### src/rtl/gold_pkg.sv
// Shared constants and state encoding for the gold bag fall scheduler.
package gold_pkg;

  localparam int unsigned BAG_COORD_W     = 11;
  localparam int unsigned MAP_ADDR_W      = 5;
  localparam int unsigned GOLD_CELL_SHIFT = 5;
  localparam int unsigned GOLD_GRID_COLS  = 20;
  localparam int unsigned GOLD_GRID_ROWS  = 15;

  typedef logic [2:0] sched_state_t;

  localparam sched_state_t S_IDLE   = 3'd0;
  localparam sched_state_t S_SETUP  = 3'd1;
  localparam sched_state_t S_REQ    = 3'd2;
  localparam sched_state_t S_NEXT   = 3'd3;
  localparam sched_state_t S_COMMIT = 3'd4;

endpackage

### src/rtl/gold_cell_addr.sv
// Classifies one bag position: the terrain cell below it, alignment and range.
module gold_cell_addr
  import gold_pkg::*;
#(
  parameter int unsigned CELL_SHIFT = GOLD_CELL_SHIFT,
  parameter int unsigned GRID_COLS  = GOLD_GRID_COLS,
  parameter int unsigned GRID_ROWS  = GOLD_GRID_ROWS
) (
  input  logic [BAG_COORD_W-1:0] x,
  input  logic [BAG_COORD_W-1:0] y,
  input  logic                   active,
  output logic [MAP_ADDR_W-1:0]  col_c,
  output logic [MAP_ADDR_W-1:0]  row_c,
  output logic                   aligned_c,
  output logic                   in_range_c,
  output logic                   skip_c
);

  // One extra bit on the row so the cell below the bottom row is detectable.
  logic [MAP_ADDR_W:0] row_p1;

  assign col_c      = x[CELL_SHIFT+MAP_ADDR_W-1:CELL_SHIFT];
  assign row_p1     = {1'b0, y[CELL_SHIFT+MAP_ADDR_W-1:CELL_SHIFT]} + (MAP_ADDR_W+1)'(1);
  assign row_c      = row_p1[MAP_ADDR_W-1:0];
  assign skip_c     = !active || x[BAG_COORD_W-1] || y[BAG_COORD_W-1];
  assign aligned_c  = (x[CELL_SHIFT-1:0] == '0) && (y[CELL_SHIFT-1:0] == '0);
  assign in_range_c = (row_p1 < (MAP_ADDR_W+1)'(GRID_ROWS)) && (col_c < MAP_ADDR_W'(GRID_COLS));

endmodule

### src/rtl/gold_fall_scheduler.sv
// Per-frame scan of all gold bags over the shared terrain read port; commits
// the resulting can_fall vector in one cycle so every bag sees one snapshot.
module gold_fall_scheduler
  import gold_pkg::*;
#(
  parameter int unsigned NUM_BAGS    = 8,
  parameter int unsigned GRID_COLS   = GOLD_GRID_COLS,
  parameter int unsigned GRID_ROWS   = GOLD_GRID_ROWS,
  parameter int unsigned CELL_SHIFT  = GOLD_CELL_SHIFT,
  parameter int unsigned ACK_TIMEOUT = 15
) (
  input  logic                            clk,
  input  logic                            resetN,
  input  logic                            startOfFrame,
  input  logic [NUM_BAGS-1:0]             bag_active,
  input  logic [NUM_BAGS*BAG_COORD_W-1:0] bag_x,
  input  logic [NUM_BAGS*BAG_COORD_W-1:0] bag_y,
  output logic                            map_req,
  output logic [MAP_ADDR_W-1:0]           map_col,
  output logic [MAP_ADDR_W-1:0]           map_row,
  input  logic                            map_ack,
  input  logic                            map_dug,
  output logic [NUM_BAGS-1:0]             can_fall,
  output logic                            scan_done,
  output logic                            overrun,
  output logic                            ack_timeout
);

  localparam int unsigned IDX_W = (NUM_BAGS > 1) ? $clog2(NUM_BAGS) : 1;
  localparam int unsigned CNT_W = $clog2(ACK_TIMEOUT + 1);

  sched_state_t          state_q, state_d;
  logic [IDX_W-1:0]      idx_q, idx_d;
  logic [CNT_W-1:0]      cnt_q, cnt_d;
  logic [NUM_BAGS-1:0]   shadow_q, shadow_d;
  logic                  map_req_d;
  logic [MAP_ADDR_W-1:0] map_col_d, map_row_d;
  logic [NUM_BAGS-1:0]   can_fall_d;
  logic                  scan_done_d, overrun_d, ack_timeout_d;

  logic [BAG_COORD_W-1:0] cur_x, cur_y;
  logic [MAP_ADDR_W-1:0]  cur_col, cur_row;
  logic                   cur_aligned, cur_in_range, cur_skip;

  assign cur_x = bag_x[idx_q*BAG_COORD_W +: BAG_COORD_W];
  assign cur_y = bag_y[idx_q*BAG_COORD_W +: BAG_COORD_W];

  gold_cell_addr #(
    .CELL_SHIFT (CELL_SHIFT),
    .GRID_COLS  (GRID_COLS),
    .GRID_ROWS  (GRID_ROWS)
  ) u_cell_addr (
    .x          (cur_x),
    .y          (cur_y),
    .active     (bag_active[idx_q]),
    .col_c      (cur_col),
    .row_c      (cur_row),
    .aligned_c  (cur_aligned),
    .in_range_c (cur_in_range),
    .skip_c     (cur_skip)
  );

  // Next-state and next-output logic.
  always_comb begin
    state_d       = state_q;
    idx_d         = idx_q;
    cnt_d         = cnt_q;
    shadow_d      = shadow_q;
    map_req_d     = map_req;
    map_col_d     = map_col;
    map_row_d     = map_row;
    can_fall_d    = can_fall;
    scan_done_d   = 1'b0;
    ack_timeout_d = ack_timeout;
    overrun_d     = overrun || (startOfFrame && (state_q != S_IDLE));

    case (state_q)
      S_IDLE: begin
        if (startOfFrame) begin
          state_d  = S_SETUP;
          idx_d    = '0;
          shadow_d = can_fall;
        end
      end
      S_SETUP: begin
        state_d = S_NEXT;
        if (cur_skip) begin
          shadow_d[idx_q] = 1'b0;
        end else if (!cur_aligned) begin
          // Mid-cell bags keep last frame's decision until they land on a cell.
          shadow_d[idx_q] = shadow_q[idx_q];
        end else if (!cur_in_range) begin
          shadow_d[idx_q] = 1'b0;
        end else begin
          map_col_d = cur_col;
          map_row_d = cur_row;
          map_req_d = 1'b1;
          cnt_d     = '0;
          state_d   = S_REQ;
        end
      end
      S_REQ: begin
        if (map_ack) begin
          shadow_d[idx_q] = map_dug;
          map_req_d       = 1'b0;
          state_d         = S_NEXT;
        end else if (cnt_q == CNT_W'(ACK_TIMEOUT - 1)) begin
          shadow_d[idx_q] = 1'b0;
          ack_timeout_d   = 1'b1;
          map_req_d       = 1'b0;
          state_d         = S_NEXT;
        end else begin
          cnt_d = cnt_q + CNT_W'(1);
        end
      end
      S_NEXT: begin
        map_req_d = 1'b0;
        if (idx_q == IDX_W'(NUM_BAGS - 1)) begin
          state_d = S_COMMIT;
        end else begin
          idx_d   = idx_q + IDX_W'(1);
          state_d = S_SETUP;
        end
      end
      S_COMMIT: begin
        can_fall_d  = shadow_q;
        scan_done_d = 1'b1;
        state_d     = S_IDLE;
      end
      default: begin
        map_req_d = 1'b0;
        state_d   = S_IDLE;
      end
    endcase
  end

  // State and output registers.
  always_ff @(posedge clk or negedge resetN) begin
    if (!resetN) begin
      state_q     <= S_IDLE;
      idx_q       <= '0;
      cnt_q       <= '0;
      shadow_q    <= '0;
      map_req     <= 1'b0;
      map_col     <= '0;
      map_row     <= '0;
      can_fall    <= '0;
      scan_done   <= 1'b0;
      overrun     <= 1'b0;
      ack_timeout <= 1'b0;
    end else begin
      state_q     <= state_d;
      idx_q       <= idx_d;
      cnt_q       <= cnt_d;
      shadow_q    <= shadow_d;
      map_req     <= map_req_d;
      map_col     <= map_col_d;
      map_row     <= map_row_d;
      can_fall    <= can_fall_d;
      scan_done   <= scan_done_d;
      overrun     <= overrun_d;
      ack_timeout <= ack_timeout_d;
    end
  end

endmodule

### config.mk
export PLATFORM = asap7
export DESIGN_NAME = gold_fall_scheduler
export DESIGN_NICKNAME = d
export VERILOG_FILES = /design/src/rtl/gold_pkg.sv /design/src/rtl/gold_cell_addr.sv /design/src/rtl/gold_fall_scheduler.sv
export SDC_FILE = /design/constraint.sdc
export NUM_CORES = 1
export LEC_CHECK = 0
export ABC_AREA = 0
export BUFFER_PORTS_ARGS = -buffer_cell BUFx2_ASAP7_75t_R
export CAP_MARGIN = 0
export CORE_MARGIN = 1
export CORE_UTILIZATION = 31
export CORNER = BC
export CTS_CLUSTER_DIAMETER = 15
export DETAILED_ROUTE_END_ITERATION = 8
export PLACE_DENSITY = 0.68
export SYNTH_ARGS = -nofsm -noshare
export SYNTH_HDL_FRONTEND = slang
export SYNTH_HIERARCHICAL = 1
export SYNTH_MINIMUM_KEEP_SIZE = 0
export SYNTH_SLANG_ARGS = --single-unit
### constraint.sdc
# times in ps, capacitances in fF
create_clock -name clk -period 864 [get_ports clk]
set_input_delay 86.4 -clock clk [delete_from_list [all_inputs] [get_ports clk]]
set_output_delay 86.4 -clock clk [all_outputs]
set_load 2 [all_outputs]
== After elaboration in Yosys (flattened, before gate mapping) ==
Cells that the tools add are included.
Cells by class
  eq/ne operators: 15
  bitwise operators: 5
  shifts and indexed selects: 2
  divide/modulo/power cells: 0
  add/subtract/negate cells: 3
  $lt $le $gt $ge: 4
  multiplexer cells: 39
  reductions and logical operators: 23
  $mul: 1
Operator list (count)
  indexed part select 88 x 8 -> 11 bit: 2
  two-way mux 8 bit: 6
  case mux 8 bit (3 select lines): 1
  two-way mux 4 bit: 5
  two-way mux 3 bit: 6
  bitwise mux 8 bit: 2
  != test 2 bit (second input constant): 7
  two-way mux 1 bit: 12
  case mux 3 bit (4 select lines): 1
  logical NOT 5 bit: 2
  AND 8 bit: 1
  NOT 8 bit: 1
  case mux 4 bit (2 select lines): 1
  AND reduction 4 bit: 2
  multiplier 3 x 4 -> 7 bit (second input constant): 1
  adder 5 x 1 -> 6 bit (second input constant): 1
  binary-select mux 1 bit (select 3 bit): 2
  equality test 3 x 2 -> 1 bit (second input constant): 2
  equality test 3 bit (second input constant): 2
  < comparator 6 x 4 -> 1 bit (second input constant): 1
  case mux 3 bit (2 select lines): 1
  AND reduction 3 bit: 2
  AND reduction 6 bit: 1
  nonzero test 3 bit: 2
  other kinds (20): 28
Storage, ports and cells
  bits in read-only memories: 0
  bits in latches: 0
  memories kept: 0
  RAM bits: 0
  flip-flop bits (word level): 40

== Depth between registers and ports, before layout ==
Gate-level depths: netlist (run 1).
  word-level depth: 10
  mapped depth: 14
  gate-level depth less buffers: 12

== Cells and area by module ==
The synthesis (run 1) kept the hierarchy.
By module, submodules not included
  gold_fall_scheduler: seq. area each 15.163 µm², area an instance 61.426 µm², instances 1, cells each 555
  gold_cell_addr: seq. area each 0.000 µm², area an instance 2.289 µm², instances 1, cells each 22

== Worst setup path after synthesis (run 1) ==
OpenSTA, ideal clock, no wires.
  kind: reg2reg
  start point: register idx_q[1]
  end point: register shadow_q[2]
  clock period less this slack: 330.8 ps
  slack: 533.2 ps
  stages on the path, launching flop included: 13
  library setup time: 15.6 ps
  arrival time: 315.3 ps
  path through: DFFASRHQNx1 -> INVx1 -> BUFx3 -> BUFx2 -> BUFx2 -> AO21x1 -> AO21x1 -> OR4x1 -> NOR3x1 -> AO31x2 -> AOI221x1 -> OA211x2 -> OAI22x1
Between the ends
  elaborated cells on any way between the ends: 34
RTL lines
  start: declaration: line gold_fall_scheduler.sv:33  | logic [IDX_W-1:0] idx_q, idx_d;
  start signal: assignment: line gold_fall_scheduler.sv:153  | idx_q <= idx_d;
  multiplier 3 x 4 -> 7 bit *: line gold_fall_scheduler.sv:46  | assign cur_y = bag_y[idx_q*BAG_COORD_W +: BAG_COORD_W];
  indexed part select 88 x 8 -> 11 bit *: line gold_fall_scheduler.sv:46
  via cur_y[1]: line gold_fall_scheduler.sv:41  | logic [BAG_COORD_W-1:0] cur_x, cur_y;
  logical NOT 5 bit *: line gold_cell_addr.sv:26  | assign aligned_c = (x[CELL_SHIFT-1:0] == '0) && (y[CELL_SHIFT-1:0] == '0);
  logical AND 1 bit *: line gold_cell_addr.sv:26
  via cur_aligned: line gold_fall_scheduler.sv:43  | logic cur_aligned, cur_in_range, cur_skip;
  two-way mux 8 bit: line gold_fall_scheduler.sv:89  | end else if (!cur_aligned) begin
  two-way mux 8 bit: line gold_fall_scheduler.sv:87  | if (cur_skip) begin
  case mux 8 bit (3 select lines): line gold_fall_scheduler.sv:77  | case (state_q)
  end signal: assignment: line gold_fall_scheduler.sv:155  | shadow_q <= shadow_d;
  end: declaration: line gold_fall_scheduler.sv:35  | logic [NUM_BAGS-1:0] shadow_q, shadow_d;
Mark *: on every way through the listed nets, which the timed path passes. The rest lies on a longest branch. The select of a mux whose other input is x is not followed.
A chain may end at the register's enable or synchronous reset.

== Worst setup path after layout (run 1) ==
  start point: register idx_q[1]
  end point: register cnt_q[0]
Between the ends
  elaborated cells on any way between the ends: 19
RTL lines
  multiplier 3 x 4 -> 7 bit: line gold_fall_scheduler.sv:46
  indexed part select 88 x 8 -> 11 bit: line gold_fall_scheduler.sv:46
  via cur_y[2]: line gold_fall_scheduler.sv:41
  logical NOT 5 bit: line gold_cell_addr.sv:26
  logical AND 1 bit: line gold_cell_addr.sv:26
  via cur_aligned: line gold_fall_scheduler.sv:43
  != test 2 bit (no line)
  AND reduction 6 bit (no line)
  end signal: assignment: line gold_fall_scheduler.sv:154  | cnt_q <= cnt_d;
  end: declaration: line gold_fall_scheduler.sv:34  | logic [CNT_W-1:0] cnt_q, cnt_d;
The timed path passes the listed nets, and every way through them passes these cells. The select of a mux whose other input is x is not followed.

==> results.sh, run 1 <==
export IMPL_status="complete, no violations"
export IMPL_cts_hold_buf=0
export IMPL_fin_cells=889
export IMPL_wl_per_cell_um=1.969
export IMPL_leakage_nw=49.04
export IMPL_use_m3_pct=15.09
export IMPL_synthesis_area_um2=63.72
export IMPL_hold_end="overrun"
export IMPL_final_common_cell="BUFx2"
export IMPL_synth_area_leaders="DFFASRHQNx1 (24%), AO21x1 (20%), AND2x2 (15%)"
export IMPL_r2r_setup_slack_ps=429
export IMPL_reg2reg_to="cnt_q[0]"
export IMPL_min_path_type="flop to flop"
export IMPL_start_util_pct=31.71
export IMPL_drive_above_1_share_pct=56.56
export IMPL_reg2reg_depth=10
export IMPL_whs_path_depth=1
export IMPL_cts_max_path_buffers=2
export IMPL_max_freq_mhz=2297
export IMPL_first_iter_violations=128
export IMPL_multi_input_area_um2=42.78
export IMPL_critPathRequiredTime_ps=903
export IMPL_die_width_um=16.34
export IMPL_seq_area_um2=15.16
export IMPL_wl_um=1750
export IMPL_core_um2=200.9
export IMPL_path_clk_slew_ps=20
export IMPL_rsz0062_at_grt="false"
export IMPL_avgSynthCellArea_um2=0.1104
export IMPL_final_setup_tns_ps=0
export IMPL_row_count=52
export IMPL_yosysWarnings=33
export IMPL_power_density_nw_per_um2=8729
export IMPL_setup_viol=0
export IMPL_dr_pass1_iters=3
export IMPL_skew_ps=3.606
export IMPL_max_slew_margin_pct=16.07
export IMPL_yosys_area_top_type_share_pct=23.80
export IMPL_dp_cells=881
export IMPL_netlist_instances=577
export IMPL_endpoint_kind="flop"
export IMPL_crit_fanout=80
export IMPL_hpwl_um=1434
export IMPL_ys_async_sr_fraction_pct=100.0
export IMPL_fillerInstances=1132
export IMPL_synth_ff_type="DFFASRHQNx1"
export IMPL_max_stage_delay_ps=48
export IMPL_insertion_delay_ps=43
export IMPL_cts_buffers_inserted=5
export IMPL_cts_setup_buffers=0
export IMPL_area_growth_pct=26.84
export IMPL_min_from="overrun"
export IMPL_ctsResizeCount=0
export IMPL_cts_max_level=2
export IMPL_via_count=5756
export IMPL_postRouteAntennaNets=0
export IMPL_m2_usage_pct=16.58
export IMPL_maxCapViolCount=0
export IMPL_post_drt_via_cell_ratio=6.475
export IMPL_slew_viol_final=0
export IMPL_grt_busiest_layer="M2"
export IMPL_cp_arrival_ps=474
export IMPL_critPathLaunchType="flop"
export IMPL_seq_area_frac_synth_pct=23.80
export IMPL_slowest_stage="DFFASRHQNx1"
export IMPL_gp_congestion=0.5704
export IMPL_grt_util_all_layers_pct=7.884
export IMPL_drc=0
export IMPL_ys_ff_latch=40
export IMPL_synth_cell_types=35
export IMPL_post_route_period_util_pct=50.39
export IMPL_die_height_um=16.34
export IMPL_grt_pass1_wl_um=2695
export IMPL_port_buffers=210
export IMPL_fin_crit_ps=435.4
export IMPL_vdd_ir_drop_max_uv=2226
export IMPL_clock_sinks=40
export IMPL_ctsRootBufferMaster="BUFx4"
export IMPL_grt_max_degree=87
export IMPL_crit_chain="INVx2 > AO21x1 > OR2x2 > OA211x2 > AO21x1 > OR4x1 > NOR3x1 > AND3x1 > NAND2x1 > OA211x2"
export IMPL_crit_type="flop to flop"
export IMPL_die_area_um2=266.9
export IMPL_ios=211
export IMPL_most_common_layout_cells="BUFx2 (210), AO21x1 (148), AND2x2 (112)"
export IMPL_grt_pass1_vias=5508
export IMPL_tightest_slew_ps=268.6
export IMPL_nets=973
export IMPL_r2r_start="idx_q[1]"
export IMPL_yosys_area_top_type="DFFASRHQNx1"
export IMPL_cts_tree="done"
export IMPL_antennaDiodeCount=0
export IMPL_m4_usage_pct=4.891
export IMPL_hold_viol_final=0
export IMPL_grt_overflow=0
-- flip-flops by register name, summed over array words and instances (netlist names) --
| signal | count |
|---|---|
| can_fall | 8 |
| map_row | 5 |
| ack_timeout | 1 |
| shadow_q | 8 |
| overrun | 1 |
| map_col | 5 |
| cnt_q | 4 |
| map_req | 1 |
| scan_done | 1 |
| state_q | 3 |
| idx_q | 3 |
-- layer usage --
layer	share of wire, %	routed length (um)
M7	0	0
M6	0	0
M5	4.9	85
M4	14	246
M3	45	794
M2	36	623
-- worst max-delay path by stage --
stage,endpoint,start
after floorplan,shadow_q[2],idx_q[1]
after CTS,cnt_q[0],idx_q[2]
after global placement,cnt_q[0],idx_q[1]
after global routing,cnt_q[0],idx_q[1]
after detailed placement,cnt_q[0],idx_q[2]
final,cnt_q[0],idx_q[1]
-- layout make-up --
class / instances / area share [%]
Timing Repair Buffer: 213 / 19.27
Clock buffer: 5 / 0.6314
Inverter: 39 / 2.165
Tap cell: 104 / 3.752
Clock inverter: 3 / 0.3247
Sequential cell: 40 / 18.76
Tie cell: 40 / 2.165
Multi-Input combinational cell: 445 / 52.93
-- cells by family after synthesis --
group | count (synthesis) | share of synthesized area [%]
other cells | 1 | 0.06865
compound gates | 233 | 36.61
buf+inv | 91 | 8.993
flops | 40 | 23.80
xor+xnor | 6 | 1.533
simple gates | 206 | 28.99
-- per-stage QoR --
step	power [W]	worst slack, ps	area [um^2]	hold WS, ps	util (%)
detailed placement	0.0006649	455.0	80.04	37.76	39.84
floorplan	0.0006190	533.2	65.42	35.78	-
global route	0.0007352	417.2	80.82	39.22	40.23
finish	0.0007055	428.6	80.82	37.33	40.23
global placement	0.0006628	459.1	80.04	37.39	39.84
CTS	0.0007068	450.7	80.82	37.85	40.23
-- worst max-delay path, delay by kind of cell (launching register included) --
family / cells / cell delay, ps
DFF: 1 / 48
and+or+nand+nor: 5 / 143
buffers and inverters: 1 / 42
AOI/OAI and AO/OA: 4 / 134
-- Yosys cell counts (3+ instances only) --
cell type    instances
OR3x1               17
AND3x1              10
XOR2x2               3
NOR2x1               5
AO21x1             148
BUFx3                4
OR4x1                6
DFFASRHQNx1         40
OAI22x1             10
AO22x2               3
AO221x1              4
BUFx2               46
NAND2x1             12
OR2x2               38
OAI21x1              5
AND2x2             112
INVx1               37
OA21x2              28
OA211x2             27
-- power by group --
part	internal, W	switching [W]
combinational	0.000307	0.000252
clock	0.0000162	0.0000259
sequential	0.0000798	0.0000242
No activity file was read; power rests on OpenSTA's default activity.
==> run 2: changes to the inputs <==
- ABC_AREA: 0 -> 1
- PLACE_DENSITY: 0.68 -> 0.69
- clock period: 864 -> 360 ps (I/O delays scaled with it)
==> results.sh, run 2 <==
export IMPL_nets=958
export IMPL_slowest_stage="DFFASRHQNx1"
export IMPL_critPathBufInv=5
export IMPL_first_iter_violations=120
export IMPL_dr_pass1_iters=4
export IMPL_grt_pass1_vias=5546
export IMPL_whs_path_depth=3
export IMPL_max_freq_mhz=2995
export IMPL_yosys_top_cells_count="OA21x2 (80), NAND2x1 (58), OAI21x1 (50)"
export IMPL_postRouteAntennaNets=0
export IMPL_die_area_um2=275.3
export IMPL_grt_util_all_layers_pct=8.661
export IMPL_setup_viol=0
export IMPL_drive_above_1_share_pct=43.82
export IMPL_critPathTopFamily="simple AND/OR/NAND/NOR gates"
export IMPL_r2r_start="idx_q[1]"
export IMPL_hold_end="overrun"
export IMPL_critPathRequiredTime_ps=389
export IMPL_grt_pass1_wl_um=3038
export IMPL_maxCapViolCount=0
export IMPL_ctsRootBufferMaster="BUFx4"
export IMPL_start_util_pct=31.76
export IMPL_crit_chain="BUFx3 > INVx1 > BUFx3 > AND3x1 > AOI211x1 > AOI21x1 > INVx1 > OR3x1 > NOR2x1 > INVx1 > NAND2x1 > NAND2x1 > NAND2x1 > NOR2x1 > AOI21x1"
export IMPL_hpwl_um=1635
export IMPL_leakage_nw=43.26
export IMPL_cts_max_level=2
export IMPL_cts_hold_buf=0
export IMPL_netlist_instances=545
export IMPL_endpoint_kind="flop"
export IMPL_r2r_setup_slack_ps=26
export IMPL_biggestRegsByFlops="can_fall x8, shadow_q x8"
export IMPL_ctsResizeCount=0
export IMPL_yosys_area_top_type_share_pct=22.97
export IMPL_fin_crit_ps=333.9
export IMPL_synth_ff_type="DFFASRHQNx1"
export IMPL_path_clk_slew_ps=19
export IMPL_grt_max_degree=55
export IMPL_crit_type="flop to flop"
export IMPL_row_count=53
export IMPL_max_slew_margin_pct=53.95
export IMPL_yosysWarnings=33
export IMPL_post_route_period_util_pct=92.76
export IMPL_final_setup_tns_ps=0
export IMPL_cp_arrival_ps=363
export IMPL_min_from="startOfFrame"
export IMPL_status="complete, no violations"
export IMPL_grt_overflow=0
export IMPL_rsz0062_at_grt="false"
export IMPL_ys_async_sr_fraction_pct=100.0
export IMPL_via_count=5861
export IMPL_cts_setup_buffers=0
export IMPL_yosys_area_top_type="DFFASRHQNx1"
export IMPL_die_height_um=16.59
export IMPL_cts_buffers_inserted=5
export IMPL_port_buffers=210
export IMPL_gp_congestion=0.5948
export IMPL_yosysMostFrequentCell="OA21x2"
export IMPL_fillerInstances=1095
export IMPL_insertion_delay_ps=43
export IMPL_antennaDiodeCount=0
export IMPL_total_power_w=0.001891
export IMPL_post_drt_via_cell_ratio=6.698
export IMPL_reg2reg_depth=15
export IMPL_drc=0
export IMPL_seq_area_frac_synth_pct=22.97
export IMPL_avgSynthCellArea_um2=0.1211
export IMPL_vdd_ir_drop_max_uv=5915
export IMPL_wl_um=1989
export IMPL_timing_hold_ws_ps=6.724
export IMPL_reg2reg_to="shadow_q[1]"
export IMPL_die_width_um=16.59
export IMPL_skew_ps=3.173
export IMPL_synthesis_area_um2=66.02
export IMPL_synth_cell_types=32
export IMPL_critPathLaunchType="flop"
export IMPL_core_um2=207.9
export IMPL_clock_sinks=40
export IMPL_final_common_cell="BUFx2"
export IMPL_cts_max_path_buffers=2
export IMPL_max_stage_delay_ps=54
export IMPL_cts_tree="done"
export IMPL_synth_area_leaders="DFFASRHQNx1 (23%), OA21x2 (12%), OAI21x1 (8.8%)"
export IMPL_slew_viol_final=0
export IMPL_power_density_nw_per_um2=22270
export IMPL_crit_cells=15
export IMPL_crit_fanout=25
export IMPL_most_common_layout_cells="BUFx2 (210), OA21x2 (80), NAND2x1 (58)"
export IMPL_tightest_slew_ps=147.4
export IMPL_ys_ff_latch=40
export IMPL_wl_per_cell_um=2.273
export IMPL_hold_viol_final=0
export IMPL_min_path_type="primary input to flop"
export IMPL_area_growth_pct=28.60
export IMPL_ios=211
run 2: cell types whose count changed after synthesis, sizes merged, moves of 12 or more:
cell | before | now
AND2 | 113 | 10
AO21 | 148 | 33
AO221 | 4 | 16
AOI21 | 1 | 28
INV | 39 | 54
NAND2 | 12 | 60
NAND3 | 0 | 15
NOR2 | 5 | 49
OA21 | 28 | 80
OA211 | 27 | 0
OAI21 | 5 | 50
OR2 | 38 | 0
OR3 | 17 | 1
run 2: logic make-up after synthesis:
kind of cell,after synthesis,share of synthesized area [%]
xor gates and xnor gates,6,1.480
DFF,40,22.97
buffers and inverters,101,9.276
other,1,0.06625
AOI/OAI and AO/OA,237,41.61
and+or+nand+nor,160,24.60
run 2: report_power, final:
group / total (W) / leakage (nW) / internal, W / switching (W)
clock network: 0.000112 / 0.674 / 0.0000538 / 0.0000582
logic: 0.00150 / 38.3 / 0.000644 / 0.000857
registers: 0.000278 / 4.31 / 0.000221 / 0.0000572
total: 0.00189 / 43.3 / 0.000918 / 0.000972
run 2: how the worst max path moves through the flow:
stage,start,endpoint
finish,idx_q[1],shadow_q[1]
global route,idx_q[1],shadow_q[5]
CTS,idx_q[1],shadow_q[1]
detailed placement,idx_q[1],shadow_q[1]
global placement,idx_q[1],shadow_q[7]
floorplan,idx_q[1],shadow_q[0]
run 2: worst reg2reg max path, stage delays in order, from the launching register on:
cell and delay (ps):
DFFASRHQNx1 54, BUFx3 32, INVx1 28, BUFx3 21
AND3x1 21, AOI211x1 9, AOI21x1 15, INVx1 7
OR3x1 23, NOR2x1 18, INVx1 30, NAND2x1 21
NAND2x1 9, NAND2x1 11, NOR2x1 11, AOI21x1 9
run 2: final cells by class:
cell class / count / area (um^2) / share of cell area, %
timing repair buffer: 225 / 16.91 / 19.92
clock buffer: 6 / 0.7436 / 0.8758
inverter: 54 / 2.464 / 2.902
tie: 40 / 1.750 / 2.061
tap: 106 / 3.091 / 3.641
sequential: 40 / 15.16 / 17.86
clock inverter: 1 / 0.08748 / 0.1030
multi-input combinational: 403 / 44.69 / 52.64
run 2: stage by stage:
stage | setup slack (ps) | area, um^2 | instances | utilization [%]
final | 26.07 | 84.90 | 875 | 40.84
after global routing | 10.00 | 84.90 | 875 | 40.84
after CTS | 28.65 | 84.90 | 875 | 40.84
after detailed placement | 32.81 | 84.07 | 868 | 40.44
after global placement | 34.61 | 84.07 | 868 | 40.44
after floorplan | 45.24 | 67.72 | 584 | -
run 2: metal layers:
layer  wire length, um  vias to the layer above  global-route usage [%]
M1                   -                     2287                       -
M2                 697                     3076                   17.69
M3                 892                      421                   16.35
M4                 323                       77                   6.303
M5                  75                        0                   2.228
M6                   0                        0                       0
M7                   0                        -                       0
==> run 3: changes to the inputs <==
- PLACE_DENSITY: 0.69 -> 0.67
- clock period: 360 -> 370 ps (I/O delays scaled with it)
==> results.sh, run 3 (synthesized netlist as in run 2, its figures left out) <==
export IMPL_area_growth_pct=28.80
export IMPL_fin_cells=877
export IMPL_endpoint_kind="flop"
export IMPL_core_um2=207.9
export IMPL_die_width_um=16.59
export IMPL_via_count=5964
export IMPL_leakage_nw=43.35
export IMPL_r2r_start="idx_q[0]"
export IMPL_cts_max_path_buffers=2
export IMPL_reg2reg_to="cnt_q[2]"
export IMPL_setup_viol=0
export IMPL_grt_max_degree=52
export IMPL_most_common_layout_cells="BUFx2 (210), OA21x2 (80), NAND2x1 (58)"
export IMPL_max_freq_mhz=2932
export IMPL_insertion_delay_ps=43
export IMPL_rsz0062_at_grt="false"
export IMPL_path_clk_slew_ps=18
export IMPL_skew_ps=2.549
export IMPL_cts_setup_buffers=0
export IMPL_power_density_nw_per_um2=21710
export IMPL_post_drt_via_cell_ratio=6.800
export IMPL_ctsResizeCount=0
export IMPL_critPathRequiredTime_ps=399
export IMPL_maxCapViolCount=0
export IMPL_antennaDiodeCount=0
export IMPL_fillerInstances=1090
export IMPL_grt_util_all_layers_pct=8.661
export IMPL_reg2reg_depth=13
export IMPL_grt_pass1_vias=5622
export IMPL_post_route_period_util_pct=92.17
export IMPL_min_from="startOfFrame"
export IMPL_die_area_um2=275.3
export IMPL_dr_pass1_iters=4
export IMPL_final_setup_tns_ps=0
export IMPL_cts_tree="done"
export IMPL_drc=0
export IMPL_ios=211
export IMPL_drive_above_1_share_pct=43.97
export IMPL_nets=959
export IMPL_dp_slack_ps=39.31
export IMPL_final_common_cell="BUFx2"
export IMPL_port_buffers=210
export IMPL_slew_viol_final=0
export IMPL_wl_per_cell_um=2.270
export IMPL_postRouteAntennaNets=0
export IMPL_critPathLaunchType="flop"
export IMPL_hold_viol_final=0
export IMPL_worst_slack_ps=28.97
export IMPL_clock_sinks=40
export IMPL_ctsRootBufferMaster="BUFx4"
export IMPL_dp_cells=869
export IMPL_grt_pass1_wl_um=3035
export IMPL_row_count=53
export IMPL_gp_congestion=0.5934
export IMPL_crit_type="flop to flop"
export IMPL_min_path_type="primary input to flop"
export IMPL_utilization_pct=40.91
export IMPL_die_height_um=16.59
export IMPL_cts_buffers_inserted=5
export IMPL_hold_end="overrun"
export IMPL_max_slew_margin_pct=58.22
export IMPL_start_util_pct=31.76
export IMPL_crit_fanout=51
export IMPL_first_iter_violations=94
export IMPL_vdd_ir_drop_max_uv=4937
export IMPL_cp_arrival_ps=370
export IMPL_biggestRegsByFlops="can_fall x8, shadow_q x8"
export IMPL_timing_hold_ws_ps=8.889
export IMPL_status="complete, no violations"
export IMPL_cts_max_level=2
export IMPL_cts_hold_buf=0
export IMPL_r2r_setup_slack_ps=29
export IMPL_whs_path_depth=3
export IMPL_grt_overflow=0
export IMPL_tightest_slew_ps=133.7
export IMPL_hpwl_um=1634
export IMPL_wl_um=1991
export IMPL_fin_crit_ps=341.0
[run 3: cell type report]
class	instances	area, um^2	area share, %
well taps	106	3.091	3.635
flip-flops and latches	40	15.16	17.83
multi-input cells	403	44.69	52.55
tie cells	40	1.750	2.058
repair buffers	226	16.94	19.92
clock inverters	1	0.07290	0.08573
clock buffers	7	0.8602	1.012
inverters	54	2.464	2.898
[run 3: worst max-delay path by stage]
stage / from / end / slack, ps / cells after the start
after floorplan: idx_q[1] / shadow_q[0] / 55 / 16
after global placement: idx_q[0] / cnt_q[2] / 44 / 14
after detailed placement: idx_q[0] / cnt_q[2] / 39 / 14
after CTS: idx_q[0] / cnt_q[2] / 35 / 14
after global routing: idx_q[0] / cnt_q[2] / 18 / 14
final: idx_q[0] / cnt_q[2] / 29 / 13
[run 3: metrics by stage]
stage / cell area, um^2 / total power [W]
global placement: 84.10 / 0.001733
global route: 85.03 / 0.001924
finish: 85.03 / 0.001846
detailed placement: 84.10 / 0.001738
CTS: 85.03 / 0.001852
floorplan: 67.72 / 0.001577
[run 3: routing by layer]
| metal | global-route usage (%) | share of wire [%] | wire [um] | vias to the layer above |
|---|---|---|---|---|
| M7 | 0 | 0 | 0 | - |
| M6 | 0 | 0 | 0 | 0 |
| M5 | 2.097 | 3.6 | 72 | 0 |
| M4 | 6.528 | 17 | 348 | 90 |
| M3 | 16.46 | 45 | 903 | 453 |
| M2 | 17.47 | 33 | 666 | 3131 |
| M1 | - | - | - | 2290 |
[run 3: power by group]
group / switching, W / total (W) / internal [W] / leakage [nW]
clock network: 0.0000562 / 0.000114 / 0.0000581 / 0.734
registers: 0.0000673 / 0.000282 / 0.000215 / 4.31
logic: 0.000824 / 0.00145 / 0.000626 / 38.3
[run 3: critical path, cell delays in order (launching register included)]
cell and delay (ps):
DFFASRHQNx1 56, INVx2 12, BUFx6f 25, AO21x1 31, AOI211x1 13, AOI21x1 12
NAND2x1 21, OAI21x1 10, NOR2x1 9, AND3x1 33, NAND2x1 30, NAND2x2 28
NAND2x1 10, AOI21x1 9
